`config.mk`:
```
export PLATFORM = ihp-sg13g2
export DESIGN_NAME = control_unit
export DESIGN_NICKNAME = d
export VERILOG_FILES = /design/src/rtl/control_unit.sv
export SDC_FILE = /design/constraint.sdc
export NUM_CORES = 1
export LEC_CHECK = 0
export BUFFER_PORTS_ARGS = -buffer_cell sg13g2_buf_4
export CELL_PAD_IN_SITES_DETAIL_PLACEMENT = 1
export CELL_PAD_IN_SITES_GLOBAL_PLACEMENT = 1
export CORE_MARGIN = 25
export CORE_UTILIZATION = 32
export CTS_BUF_LIST = sg13g2_buf_4 sg13g2_buf_8
export CTS_CLUSTER_SIZE = 7
export DETAILED_ROUTE_END_ITERATION = 16
export PLACE_DENSITY_LB_ADDON = 0.1
export SYNTH_ARGS = -nofsm -noshare
export SYNTH_HDL_FRONTEND = slang
export SYNTH_SLANG_ARGS = --single-unit
export TNS_END_PERCENT = 5
```
`constraint.sdc`:
```
create_clock -name i_clk -period 1.2 [get_ports i_clk]
set_input_delay 0.18 -clock i_clk [delete_from_list [all_inputs] [get_ports i_clk]]
set_output_delay 0.18 -clock i_clk [all_outputs]
set_load 0.1 [all_outputs]
```
`src/rtl/control_unit.sv`:
```
// rtl/control_unit.sv - multicycle RV32 subset control FSM with memory-wait timeout and fault latch
module control_unit #(
    parameter int WAIT_LIMIT = 15
) (
    input  logic       i_clk,
    input  logic       i_reset,
    input  logic [6:0] i_opcode,
    input  logic [2:0] i_funct3,
    input  logic       i_funct7_5,
    input  logic       i_alu_zero,
    input  logic       i_mem_ready,
    output logic       o_pc_write,
    output logic       o_ir_write,
    output logic       o_reg_write,
    output logic       o_mem_read,
    output logic       o_mem_write,
    output logic       o_alu_a_sel,
    output logic [1:0] o_alu_b_sel,
    output logic [2:0] o_alu_op,
    output logic       o_pc_src,
    output logic       o_fw_sel,
    output logic [3:0] o_state,
    output logic [1:0] o_fault_code
);

    localparam logic [3:0] S_FETCH     = 4'd0;
    localparam logic [3:0] S_DECODE    = 4'd1;
    localparam logic [3:0] S_MEM_ADDR  = 4'd2;
    localparam logic [3:0] S_MEM_READ  = 4'd3;
    localparam logic [3:0] S_WB_MEM    = 4'd4;
    localparam logic [3:0] S_MEM_WRITE = 4'd5;
    localparam logic [3:0] S_EXEC_R    = 4'd6;
    localparam logic [3:0] S_EXEC_I    = 4'd7;
    localparam logic [3:0] S_EXEC_LUI  = 4'd8;
    localparam logic [3:0] S_WB_ALU    = 4'd9;
    localparam logic [3:0] S_BRANCH    = 4'd10;
    localparam logic [3:0] S_FAULT     = 4'd15;

    localparam logic [6:0] OP_R      = 7'b0110011;
    localparam logic [6:0] OP_I      = 7'b0010011;
    localparam logic [6:0] OP_LOAD   = 7'b0000011;
    localparam logic [6:0] OP_STORE  = 7'b0100011;
    localparam logic [6:0] OP_BRANCH = 7'b1100011;
    localparam logic [6:0] OP_LUI    = 7'b0110111;

    localparam logic [2:0] ALU_SUM  = 3'd0;
    localparam logic [2:0] ALU_SHL  = 3'd1;
    localparam logic [2:0] ALU_SUB  = 3'd2;
    localparam logic [2:0] ALU_LOAD = 3'd3;
    localparam logic [2:0] ALU_XOR  = 3'd4;
    localparam logic [2:0] ALU_SHR  = 3'd5;
    localparam logic [2:0] ALU_AND  = 3'd7;

    localparam logic [1:0] FC_NONE    = 2'd0;
    localparam logic [1:0] FC_ILLEGAL = 2'd1;
    localparam logic [1:0] FC_TIMEOUT = 2'd2;

    localparam logic [7:0] W_LAST_WAIT = 8'(WAIT_LIMIT - 1);

    logic [3:0] r_state;
    logic [1:0] r_fault_code;
    logic [7:0] r_wait_cnt;

    logic [3:0] w_next_state;
    logic [1:0] w_next_fault;
    logic [3:0] w_decode_next;
    logic       w_f3_arith;
    logic       w_wait_state;
    logic       w_timeout;
    logic [2:0] w_mapped_op;

    assign w_f3_arith = (i_funct3 == 3'b000) || (i_funct3 == 3'b001) ||
                        (i_funct3 == 3'b100) || (i_funct3 == 3'b101) ||
                        (i_funct3 == 3'b111);

    always_comb begin
        w_mapped_op = ALU_SUM;
        case (i_funct3)
            3'b001:  w_mapped_op = ALU_SHL;
            3'b100:  w_mapped_op = ALU_XOR;
            3'b101:  w_mapped_op = ALU_SHR;
            3'b111:  w_mapped_op = ALU_AND;
            default: w_mapped_op = ALU_SUM;
        endcase
    end

    // Opcode dispatch and legality are resolved together so any bad encoding lands in FAULT.
    always_comb begin
        w_decode_next = S_FAULT;
        case (i_opcode)
            OP_R: begin
                if (w_f3_arith && (!i_funct7_5 || i_funct3 == 3'b000))
                    w_decode_next = S_EXEC_R;
            end
            OP_I: begin
                if (w_f3_arith)
                    w_decode_next = S_EXEC_I;
            end
            OP_LOAD, OP_STORE: begin
                if (i_funct3 == 3'b010)
                    w_decode_next = S_MEM_ADDR;
            end
            OP_BRANCH: begin
                if (i_funct3 == 3'b000 || i_funct3 == 3'b001)
                    w_decode_next = S_BRANCH;
            end
            OP_LUI:  w_decode_next = S_EXEC_LUI;
            default: w_decode_next = S_FAULT;
        endcase
    end

    assign w_wait_state = (r_state == S_FETCH) || (r_state == S_MEM_READ) ||
                          (r_state == S_MEM_WRITE);
    assign w_timeout    = w_wait_state && !i_mem_ready && (r_wait_cnt == W_LAST_WAIT);

    always_comb begin
        w_next_state = r_state;
        w_next_fault = FC_NONE;
        case (r_state)
            S_FETCH:     w_next_state = i_mem_ready ? S_DECODE : S_FETCH;
            S_DECODE:    w_next_state = w_decode_next;
            S_MEM_ADDR: begin
                if (i_opcode == OP_LOAD)
                    w_next_state = S_MEM_READ;
                else if (i_opcode == OP_STORE)
                    w_next_state = S_MEM_WRITE;
                else
                    w_next_state = S_FAULT;
            end
            S_MEM_READ:  w_next_state = i_mem_ready ? S_WB_MEM : S_MEM_READ;
            S_WB_MEM:    w_next_state = S_FETCH;
            S_MEM_WRITE: w_next_state = i_mem_ready ? S_FETCH : S_MEM_WRITE;
            S_EXEC_R:    w_next_state = S_WB_ALU;
            S_EXEC_I:    w_next_state = S_WB_ALU;
            S_EXEC_LUI:  w_next_state = S_WB_ALU;
            S_WB_ALU:    w_next_state = S_FETCH;
            S_BRANCH:    w_next_state = S_FETCH;
            S_FAULT: begin
                w_next_state = S_FAULT;
                w_next_fault = r_fault_code;
            end
            default:     w_next_state = S_FAULT;
        endcase
        if (w_timeout) begin
            w_next_state = S_FAULT;
            w_next_fault = FC_TIMEOUT;
        end else if (w_next_state == S_FAULT && r_state != S_FAULT) begin
            w_next_fault = FC_ILLEGAL;
        end
    end

    always_ff @(posedge i_clk) begin
        if (i_reset) begin
            r_state      <= S_FETCH;
            r_fault_code <= FC_NONE;
            r_wait_cnt   <= 8'd0;
        end else begin
            r_state      <= w_next_state;
            r_fault_code <= w_next_fault;
            // Leaving a wait state always goes through mem_ready=1 or FAULT, so this also clears on entry.
            if (w_wait_state && !i_mem_ready)
                r_wait_cnt <= r_wait_cnt + 8'd1;
            else
                r_wait_cnt <= 8'd0;
        end
    end

    always_comb begin
        o_pc_write  = 1'b0;
        o_ir_write  = 1'b0;
        o_reg_write = 1'b0;
        o_mem_read  = 1'b0;
        o_mem_write = 1'b0;
        o_alu_a_sel = 1'b0;
        o_alu_b_sel = 2'd0;
        o_alu_op    = ALU_SUM;
        o_pc_src    = 1'b0;
        o_fw_sel    = 1'b0;
        if (i_reset) begin
            // Look like FETCH while reset is held, but never commit PC/IR.
            o_mem_read  = 1'b1;
            o_alu_b_sel = 2'd1;
        end else begin
            case (r_state)
                S_FETCH: begin
                    o_mem_read  = 1'b1;
                    o_alu_b_sel = 2'd1;
                    o_ir_write  = i_mem_ready;
                    o_pc_write  = i_mem_ready;
                end
                S_DECODE:    o_alu_b_sel = 2'd3;
                S_MEM_ADDR: begin
                    o_alu_a_sel = 1'b1;
                    o_alu_b_sel = 2'd2;
                end
                S_MEM_READ:  o_mem_read = 1'b1;
                S_WB_MEM: begin
                    o_reg_write = 1'b1;
                    o_fw_sel    = 1'b1;
                end
                S_MEM_WRITE: o_mem_write = 1'b1;
                S_EXEC_R: begin
                    o_alu_a_sel = 1'b1;
                    o_alu_op    = (i_funct3 == 3'b000 && i_funct7_5) ? ALU_SUB : w_mapped_op;
                end
                S_EXEC_I: begin
                    o_alu_a_sel = 1'b1;
                    o_alu_b_sel = 2'd2;
                    o_alu_op    = w_mapped_op;
                end
                S_EXEC_LUI: begin
                    o_alu_b_sel = 2'd2;
                    o_alu_op    = ALU_LOAD;
                end
                S_WB_ALU:    o_reg_write = 1'b1;
                S_BRANCH: begin
                    o_alu_a_sel = 1'b1;
                    o_alu_op    = ALU_SUB;
                    o_pc_src    = 1'b1;
                    o_pc_write  = (i_funct3 == 3'b000) ? i_alu_zero : !i_alu_zero;
                end
                default: ;
            endcase
        end
    end

    assign o_state      = r_state;
    assign o_fault_code = r_fault_code;

endmodule

```
# Yosys cells after proc, flatten, opt, wreduce, memory -nomap -nowiden
# Index checks and enable logic that the tools add are counted.
[word_totals]
register_bits = 14
latch_bits = 0
ram_bits = 0
mem_bits_ro = 0
input_bits = 15
output_inout_bits = 19
word_cells = 97
memories = 0
[classes]
addsub = 1
n_mul = 0
div_mod_pow = 0
n_lt_le_gt_ge = 0
n_eq_ne = 27
n_shift = 0
mux = 38
n_bitwise = 1
n_reduce_logical = 26
[ops]
columns = ["cell", "n"]
rows = [
  ["$pmux W4 S7", 1],
  ["$mux W4", 6],
  ["$pmux W3 S4", 2],
  ["$eq A7 B6 Y1 const B", 3],
  ["$eq A4 B4 Y1 const B", 5],
  ["$pmux W4 S5", 1],
  ["$mux W1", 17],
  ["$eq A4 B3 Y1 const B", 4],
  ["$mux W3", 5],
  ["$reduce_or A2 Y1", 5],
  ["$eq A3 B3 Y1 const B", 3],
  ["$reduce_or A3 Y1", 3],
  ["$add A8 B1 Y8 const B", 1],
  ["$eq A4 B2 Y1 const B", 2],
  ["$eq A8 B4 Y1 const B", 1],
  ["$mux W2", 4],
  ["$eq A7 B2 Y1 const B", 1],
  ["$eq A7 B5 Y1 const B", 1],
  ["$eq A7 B7 Y1 const B", 1],
  ["$logic_or A1 B1 Y1", 7],
  ["$pmux W2 S3", 1],
  ["$logic_and A1 B1 Y1", 5],
  ["$eq A4 B1 Y1 const B", 1],
  ["$logic_not A4 Y1", 1],
  ["10 further kinds", 12],
]

# Longest topological paths before layout
# Gate-level depths: netlist of the first run.
[logic_depth]
ltp_word = 13
ltp_mapped = 8
ltp_nobuf = 6

# Worst setup path before layout of the first run
# No wires, ideal clock.
[synth_timing]
path_kind = "flip-flop to output port"
startpoint = "reg r_state[3] (netlist: o_state[3])"
endpoint = "out o_pc_write"
t_arrival_ns = 2.734
required_ns = 1.020
setup_slack_ns = -1.714
stages_incl_launch_ff = 5
path_buffers = 1
cell_sequence = "dfrbpq_1 buf_1 nand2b_1 nor4_1 a21o_1"
[synth_via]
elab_chain_len = 3
elab_cells_between_ends = 4
cone_classes = "1 x eq/ne; 2 x mux; 1 x reduce/logical"
[synth_rtl]
columns = ["item", "line_no", "source"]
rows = [
  ["from (decl)", "60", "logic [3:0] r_state;"],
  ["from (signal assigned)", "158", "r_state <= w_next_state;"],
  ["$eq A4 B4 Y1 or $logic_not A4 Y1 (tied branches)", "184", "case (r_state)"],
  ["$pmux W1 S2 *", "184", ""],
  ["$mux W1 *", "179", "if (i_reset) begin"],
  ["to (decl)", "12", "output logic o_pc_write,"],
]
# Every way passes the cells marked *; elsewhere a longest branch is shown, timed or not.

# Worst setup path in the final report of the first run
[layout_timing]
startpoint = "reg r_state[1] (netlist: o_state[1])"
endpoint = "out o_pc_write"
# The elaborated chain is that of the path after synthesis.

==> impl_metrics.env, run 1 <==
export IMPL_status="finished, violations left"
export IMPL_violations="setup timing"
export IMPL_final_nets=265
export IMPL_cts_htree_levels=1
export IMPL_max_cap_violations=0
export IMPL_grt_pass1_vias=1539
export IMPL_worst_slack_ns=-0.0131
export IMPL_place_gp_congestion=0.524
export IMPL_drv_fanout=0
export IMPL_fin_area_um2=3220
export IMPL_relSlewSlack_pct=92.1
export IMPL_hold_path_end="o_fault_code[1]"
export IMPL_antenna_found_initial=0
export IMPL_cts_root_buf="buf_4"
export IMPL_drc=0
export IMPL_timing_rr_start="o_state[1]"
export IMPL_grt_max_degree=9
export IMPL_portBuffers=33
export IMPL_post_synth_top_area_cell="dfrbpq_1"
export IMPL_first_iter_violations=71
export IMPL_cts_hold_buf=0
export IMPL_holdWs_ns=0.319
export IMPL_hold_viol=0
export IMPL_clock_sinks=14
export IMPL_cts_tree="built"
export IMPL_die_h_um=135
export IMPL_core_area_um2=7030
export IMPL_post_synth_top_count_cell="nor2_1"
export IMPL_place_area_um2=3010
export IMPL_synthFlopType="dfrbpq_1"
export IMPL_clock_fmax_mhz=824
export IMPL_rows=22
export IMPL_track_usage_pct=4.87
export IMPL_netlist_area_leader_share_pct=29.6
export IMPL_crit_slowest_cell="dfrbpq_2"
export IMPL_fillers=537
export IMPL_dr_wl_metal4_um=159
export IMPL_drive_gt1_share_pct=29.0
export IMPL_diodes=0
export IMPL_routed_wl_um=6190
export IMPL_top_level_ports=34
export IMPL_min_delay_start="o_fault_code[1]"
export IMPL_required_ns=1.02
export IMPL_vias=1429
export IMPL_period_share_pct=101
export IMPL_clk_latency_ns=0.18
export IMPL_clk_path_buf_depth=2
export IMPL_rsz0062_at_grt="true"
export IMPL_grt_pass1_wl_um=10000
export IMPL_rr_endpoint="o_fault_code[0]"
export IMPL_p_total_w=0.00293
export IMPL_wirelength_metal2_um=3350
export IMPL_max_stage_delay_ns=0.22
export IMPL_power_density_nw_per_um2=908
export IMPL_worst_pin_slew_ns=0.198
export IMPL_dpl_hpwl_um=5200
export IMPL_ir_worst_vdd_mv=5.53
export IMPL_die_x_um=135
export IMPL_seq_area_frac_synth_pct=29.6
export IMPL_tapCellCount=0
export IMPL_synthTopCellsByArea="dfrbpq_1, nor2_1, a21oi_1"
export IMPL_yosys_register_bits=14
export IMPL_reg2reg_slack_ns=0.07
export IMPL_wl_per_cell_um=25.0
export IMPL_hold_depth=2
export IMPL_dr_pass1_iters=4
export IMPL_postLayoutCoreUtil_pct=45.9
export IMPL_worst_setup_path_type="reg2out"
export IMPL_leakagePower_nw=229
export IMPL_cp_max_fo=7
export IMPL_synth_top_cells_by_count="nor2_1, a21oi_1, dfrbpq_1, nand2b_1"
export IMPL_antenna_left=0
export IMPL_dp_slack_ns=0.0149
export IMPL_mappedNetlistArea_um2=2320
export IMPL_path_cells="buf_2 -> nor2_2 -> and4_1 -> a21o_2 -> buf_8"
export IMPL_min_path_type="reg2reg"
export IMPL_cp_arrival_ns=1.03
export IMPL_worstRegToRegCells=8
export IMPL_netlist_instances=178
export IMPL_dieArea_um2=18200
export IMPL_start_util_pct=33.0
export IMPL_synth_yosys_warnings=1
export IMPL_synth_cell_types=36
export IMPL_cts_buffers=3
export IMPL_syn_area_per_cell_um2=13.0
export IMPL_vias_per_cell=5.76
export IMPL_path_clk_slew_ns=0.05
export IMPL_endpoint_kind="output pin"
export IMPL_setup_violations=4
export IMPL_clock_skew_ns=0.00339
export IMPL_finalCriticalPeriod_ns=1.21
export IMPL_route_metal3_wl_um=2690
export IMPL_worstSetupStartpointType="flop"
export IMPL_drv_slew=0
export IMPL_overflow=0
export IMPL_syn_to_final_growth_pct=39.2
-- layout by cell type, fill, tap and decap left out, types with 8 or more instances in the layout --
cell type / count
nand2b_1: 13
buf_1: 21
buf_4: 27
buf_2: 9
tiehi: 14
nand2_1: 11
nor2_1: 17
a21oi_1: 11
buf_8: 9
dfrbpq_1: 10
o21ai_1: 11
nand3_1: 9
or2_1: 8
-- critical path, delay by kind of cell, from the launching register on --
kind | cells | cell delay [ns]
DFF | 1 | 0.22
and+or+nand+nor | 2 | 0.32
buffers and inverters | 2 | 0.22
AOI/OAI and AO/OA | 1 | 0.10
-- power breakdown --
part / switching, W / total, W / internal [W]
Combinational: 0.00123 / 0.00193 / 0.000704
Sequential: 0.0000556 / 0.000809 / 0.000754
Clock: 0.0000942 / 0.000187 / 0.0000923
-- kinds of logic (layout without fill, tap and decap cells) --
group	Yosys count	after routing	share of synthesized area [%]
XOR/XNOR	7	7	4.39
multiplexers	1	1	0.783
flip-flops	14	14	29.6
buffers and inverters	17	74	6.66
other	1	14	0.313
AO/OA/AOI/OAI	39	39	17.9
AND/OR/NAND/NOR	99	99	40.4
-- flip-flops by register name (all words and copies together) (netlist names) --
signal and count:
o_state 4, r_wait_cnt 8, o_fault_code 2
-- through the flow --
| stage | TNS, ns | std cells |
|---|---|---|
| after CTS | -0.0298 | 248 |
| after global placement | 0 | 239 |
| after detailed placement | 0 | 239 |
| after floorplan | -4.49 | 191 |
| after global routing | -0.627 | 248 |
| final | -0.0335 | 248 |
-- worst max path at each step --
stage,from,endpoint,cells after the start
after floorplan,o_state[2],o_pc_write,5
after global placement,i_funct3[1],o_alu_op[1],7
after detailed placement,i_funct3[1],o_alu_op[1],7
after CTS,o_state[2],o_alu_op[1],6
after global routing,o_state[2],o_alu_op[1],6
final,o_state[1],o_pc_write,5
-- layout make-up --
class / count / area (um^2) / share of cell area (%)
clock buffers: 3 / 43.5 / 1.35
flip-flops and latches: 14 / 693 / 21.5
tie cells: 14 / 102 / 3.15
repair buffers: 63 / 795 / 24.6
inverters: 8 / 47.2 / 1.46
multi-input cells: 146 / 1540 / 47.9
-- repair_timing --
| action | CTS | global route |
|---|---|---|
| resized for setup | 18 | 4 |
| pin swaps | 3 | 1 |
| setup buffers | 6 | 0 |
| setup endpoints to repair | 11 | 14 |
| hold endpoints to repair | 0 | 0 |
-- routing by layer --
layer / global-route usage [%] / up-vias / part of all wire (%)
Metal1: - / 762 / -
Metal4: 0.103 / 0 / 2.6
Metal5: 0 / - / 0
Metal2: 12.5 / 643 / 54
Metal3: 7.48 / 24 / 43
Power figures use the tool's default switching activity.
==> inputs of run 2 (changes only) <==
Settings changed: SKIP_CTS_REPAIR_TIMING set to 1.
Clock period 1.2 ns to 1.3 ns, I/O delays scaled along.
==> run 2 against run 1 <==
Effect of this change:
- the flow now finishes without violations
- utilization shrank 0.96 points
- setup slack better by 0.047 ns
- combinational power decreased by 11%
- total power shrank 8.9%
- clock-buffer cell count stayed put
- design area down 2.1%
- wire length down 2.9%
- die area did not move
- global-route usage decreased by 0.29 points
- hold slack got worse by 0.0054 ns
- clock power fell by 6%
- largest power group unchanged
==> impl_metrics.env, run 2 (same netlist as run 1, synthesis figures left out) <==
export IMPL_final_common_cell="buf_4"
export IMPL_cts_tree="built"
export IMPL_fin_area_um2=3160
export IMPL_cts_buffers=3
export IMPL_setup_violations=0
export IMPL_dpl_hpwl_um=5030
export IMPL_cts_htree_levels=1
export IMPL_period_share_pct=97.4
export IMPL_regMostFlops="r_wait_cnt"
export IMPL_top_level_ports=34
export IMPL_final_cell_mix="buf_4, nor2_1, buf_1, tiehi, nand2b_1"
export IMPL_required_ns=1.11
export IMPL_clk_path_buf_depth=2
export IMPL_postLayoutCoreUtil_pct=44.9
export IMPL_dp_slack_ns=0.0993
export IMPL_min_path_type="in2reg"
export IMPL_critical_path_startpoint="o_state[1]"
export IMPL_die_x_um=135
export IMPL_max_stage_delay_ns=0.23
export IMPL_power_density_nw_per_um2=845
export IMPL_path_clk_slew_ns=0.05
export IMPL_clock_skew_ns=0.00222
export IMPL_start_util_pct=33.0
export IMPL_largest_reg_flops=8
export IMPL_multi_input_area_um2=1560
export IMPL_final_nets=255
export IMPL_grt_max_degree=9
export IMPL_track_usage_pct=4.58
export IMPL_grt_pass1_wl_um=9630
export IMPL_min_delay_start="i_reset"
export IMPL_portBuffers=33
export IMPL_antenna_found_initial=0
export IMPL_worst_setup_path_type="reg2out"
export IMPL_tapCellCount=0
export IMPL_first_iter_violations=95
export IMPL_vias_per_cell=5.87
export IMPL_crit_top_cell="nand2b_1"
export IMPL_relSlewSlack_pct=89.0
export IMPL_ir_worst_vdd_mv=4.46
export IMPL_regArea_um2=693
export IMPL_dr_pass1_iters=4
export IMPL_drv_fanout=0
export IMPL_clk_latency_ns=0.18
export IMPL_diodes=0
export IMPL_syn_to_final_growth_pct=36.3
export IMPL_timing_rr_start="o_state[1]"
export IMPL_cts_root_buf="buf_4"
export IMPL_place_area_um2=2960
export IMPL_cp_max_fo=8
export IMPL_rsz0062_at_grt="true"
export IMPL_clock_sinks=14
export IMPL_worst_slack_ns=0.0343
export IMPL_status="finished clean"
export IMPL_rows=22
export IMPL_max_cap_violations=0
export IMPL_worstSetupStartpointType="flop"
export IMPL_worst_pin_slew_ns=0.275
export IMPL_drc=0
export IMPL_clock_fmax_mhz=790
export IMPL_dieArea_um2=18200
export IMPL_overflow=0
export IMPL_routed_wl_um=6010
export IMPL_hold_viol=0
export IMPL_antenna_left=0
export IMPL_drv_slew=0
export IMPL_core_area_um2=7030
export IMPL_grt_pass1_vias=1536
export IMPL_cp_arrival_ns=1.07
export IMPL_endpoint_kind="output pin"
export IMPL_drive_gt1_share_pct=28.5
export IMPL_wl_per_cell_um=25.2
export IMPL_finalCriticalPeriod_ns=1.27
export IMPL_die_h_um=135
export IMPL_crit_slowest_cell="dfrbpq_2"
export IMPL_vias=1402
export IMPL_leakagePower_nw=237
export IMPL_fillers=520
export IMPL_place_gp_congestion=0.503
export IMPL_path_cells="buf_1 -> nand2b_1 -> nand3_1 -> o21ai_1 -> nand2b_1 -> a21oi_2 -> buf_8"
-- run 2: cell count changes in the layout (fill, tap and decap cells not counted) --
cell      previous run  this run
buf_8                9         8
buf_2                9         2
nor3_2               3         4
nand2_2              1         2
inv_2                2         1
nor3_1               5         4
buf_4               27        29
nand2b_1            13        12
nand2_1             11        10
buf_1               21        17
nand2b_2             1         2
inv_1                6         8
-- run 2: stage by stage --
step	total power, W	hold WS, ns	TNS, ns	cells
after floorplan	0.00198	0.271	-3.63	191
after global placement	0.00233	0.297	0	233
after detailed placement	0.00235	0.299	0	233
after CTS	0.00253	0.313	-0.287	237
after global routing	0.00281	0.324	-0.243	239
final	0.00267	0.314	0	239
-- run 2: final timing paths --
check,to,slack [ns],cells after the start
worst max-delay path,o_alu_b_sel[1],0.03,7
worst min-delay path,o_fault_code[1],0.31,3
worst max register to register,o_state[0],0.04,8
worst min register to register,r_wait_cnt[0],0.32,1
-- run 2: report_power, final --
part / internal (W) / total (W) / switching, W
sequential: 0.000696 / 0.000775 / 0.0000786
clock: 0.0000875 / 0.000176 / 0.0000882
combinational: 0.000609 / 0.00172 / 0.00111
total: 0.00139 / 0.00267 / 0.00127
-- run 2: final cells by class --
type	instances	share of cell area [%]
inverter	8	1.44
clock inverter	1	0.172
tie	14	3.22
multi-input combinational	146	49.4
timing repair buffer	53	22.4
clock buffer	3	1.38
sequential	14	22.0
-- run 2: worst max-delay path, delay by kind of cell (launching register included) --
kind | cells | cell delay, ns
AOI/OAI and AO/OA | 2 | 0.17
buffers and inverters | 2 | 0.24
DFF | 1 | 0.23
and+or+nand+nor | 3 | 0.25
-- run 2: per-layer routing --
metal	wire, um	track usage (%)	part of all wire (%)
Metal5	0	0	0
Metal4	45	0	0.75
Metal3	2590	7.29	43
Metal2	3380	11.5	56
==> inputs of run 3 (changes only) <==
Settings changed: PLACE_DENSITY_LB_ADDON 0.1 to 0.12.
==> run 3 against run 2 <==
Effect of this change:
- die area did not move
- sequential share of layout area barely moved
- non-clock buffer count rose by 5
- total power rose by 0.61%
- largest power group unchanged
- clock power barely moved
- final cell count rose by 1.7%
- via count rose by 1.6%
- utilization barely moved
==> impl_metrics.env, run 3 (same netlist as run 1, synthesis figures left out) <==
export IMPL_status="finished clean"
export IMPL_vias_per_cell=5.86
export IMPL_drv_fanout=0
export IMPL_core_area_um2=7030
export IMPL_ir_worst_vdd_mv=13.5
export IMPL_path_clk_slew_ns=0.05
export IMPL_cts_root_buf="buf_4"
export IMPL_worst_pin_slew_ns=0.259
export IMPL_timing_rr_start="o_state[1]"
export IMPL_path_cells="buf_1 -> nand2_1 -> buf_1 -> nor3_1 -> buf_4"
export IMPL_antenna_found_initial=0
export IMPL_setup_violations=0
export IMPL_clk_latency_ns=0.18
export IMPL_max_stage_delay_ns=0.25
export IMPL_period_share_pct=98.0
export IMPL_reg2reg_slack_ns=0.09
export IMPL_worst_setup_path_type="reg2out"
export IMPL_routed_wl_um=6090
export IMPL_crit_slowest_cell="dfrbpq_2"
export IMPL_worstSetupStartpointType="flop"
export IMPL_worstRegToRegCells=8
export IMPL_rr_endpoint="o_state[0]"
export IMPL_required_ns=1.11
export IMPL_crit_top_cell="buf_1"
export IMPL_grt_max_degree=9
export IMPL_top_level_ports=34
export IMPL_dr_wl_metal4_um=73
export IMPL_grt_pass1_wl_um=9360
export IMPL_wl_per_cell_um=25.1
export IMPL_drc=0
export IMPL_fillers=519
export IMPL_regMostFlops="r_wait_cnt"
export IMPL_clock_fmax_mhz=785
export IMPL_clock_skew_ns=0.00258
export IMPL_dpl_hpwl_um=5010
export IMPL_antenna_left=0
export IMPL_first_iter_violations=40
export IMPL_final_nets=260
export IMPL_place_gp_congestion=0.502
export IMPL_leakagePower_nw=235
export IMPL_track_usage_pct=4.48
export IMPL_cts_buffers=3
export IMPL_hold_path_end="o_state[1]"
export IMPL_overflow=0
export IMPL_postLayoutCoreUtil_pct=44.9
export IMPL_cts_tree="built"
export IMPL_die_x_um=135
export IMPL_max_cap_violations=0
export IMPL_drive_gt1_share_pct=26.7
export IMPL_place_area_um2=2950
export IMPL_clk_path_buf_depth=2
export IMPL_wirelength_metal2_um=3370
export IMPL_endpoint_kind="output pin"
export IMPL_die_h_um=135
export IMPL_dr_pass1_iters=4
export IMPL_finalCriticalPeriod_ns=1.27
export IMPL_dieArea_um2=18200
export IMPL_tapCellCount=0
export IMPL_fin_area_um2=3160
export IMPL_diodes=0
export IMPL_vias=1425
export IMPL_clock_sinks=14
export IMPL_grt_pass1_vias=1491
export IMPL_portBuffers=33
export IMPL_drv_slew=0
export IMPL_rows=22
export IMPL_critical_path_startpoint="o_state[0]"
export IMPL_cts_htree_levels=1
export IMPL_start_util_pct=33.0
export IMPL_syn_to_final_growth_pct=36.2
export IMPL_power_density_nw_per_um2=850
export IMPL_final_cell_mix="buf_4, buf_1, nor2_1, tiehi, nand2b_1"
export IMPL_cp_max_fo=8
export IMPL_min_delay_start="i_reset"
export IMPL_relSlewSlack_pct=89.7
export IMPL_min_path_type="in2reg"
export IMPL_largest_reg_flops=8
export IMPL_hold_depth=3
export IMPL_route_metal3_wl_um=2650
export IMPL_rsz0062_at_grt="true"
export IMPL_p_total_w=0.00268
export IMPL_cp_arrival_ns=1.08
export IMPL_hold_viol=0
export IMPL_final_common_cell="buf_4"
==> run 3: cell types whose count changed in the layout (fill, tap and decap cells not counted), moves of 2 or more <==
cell    delta
buf_4      +2
buf_8      -2
nor3_2     -2
buf_1      +4
nor3_1     +2
==> run 3: power breakdown <==
part	internal [W]	switching [W]
Combinational	0.000625	0.00111
Sequential	0.000696	0.0000762
Clock	0.0000853	0.0000889
==> run 3: worst max path at each step <==
stage	endpoint	slack, ns	depth (start not counted)
after floorplan	o_pc_write	-0.64	5
final	o_mem_write	0.03	5
after CTS	o_alu_b_sel[1]	-0.09	6
after detailed placement	o_state[0]	0.10	6
after global placement	o_fault_code[0]	0.08	6
after global routing	o_mem_write	-0.06	5
==> run 3: through the flow <==
step | std cells | TNS [ns] | setup WS (ns) | hold WS (ns)
finish | 243 | 0 | 0.0265 | 0.317
CTS | 236 | -0.209 | -0.0900 | 0.313
floorplan | 191 | -3.63 | -0.637 | 0.271
detailed placement | 233 | 0 | 0.104 | 0.305
global route | 243 | -0.268 | -0.0561 | 0.333
global placement | 233 | 0 | 0.0794 | 0.297
==> run 3: critical path, delay by kind of cell, from the launching register on <==
family,cells,cell delay [ns]
buffers and inverters,3,0.46
flip-flops,1,0.25
AND/OR/NAND/NOR,2,0.19
==> run 3: cell type report <==
| type | count | area (um^2) | area share (%) |
|---|---|---|---|
| Multi-Input combinational cell | 146 | 1540 | 48.8 |
| Timing Repair Buffer | 58 | 728 | 23.1 |
| Sequential cell | 14 | 693 | 22.0 |
| Tie cell | 14 | 102 | 3.22 |
| Inverter | 8 | 49.0 | 1.55 |
| Clock buffer | 3 | 43.5 | 1.38 |
==> run 3: per-layer routing <==
metal | track usage, % | up-vias | share of wire, %
Metal1 | - | 753 | -
Metal2 | 11.3 | 659 | 55
Metal3 | 7.13 | 13 | 43
Metal4 | 0 | 0 | 1.2
Metal5 | 0 | - | 0
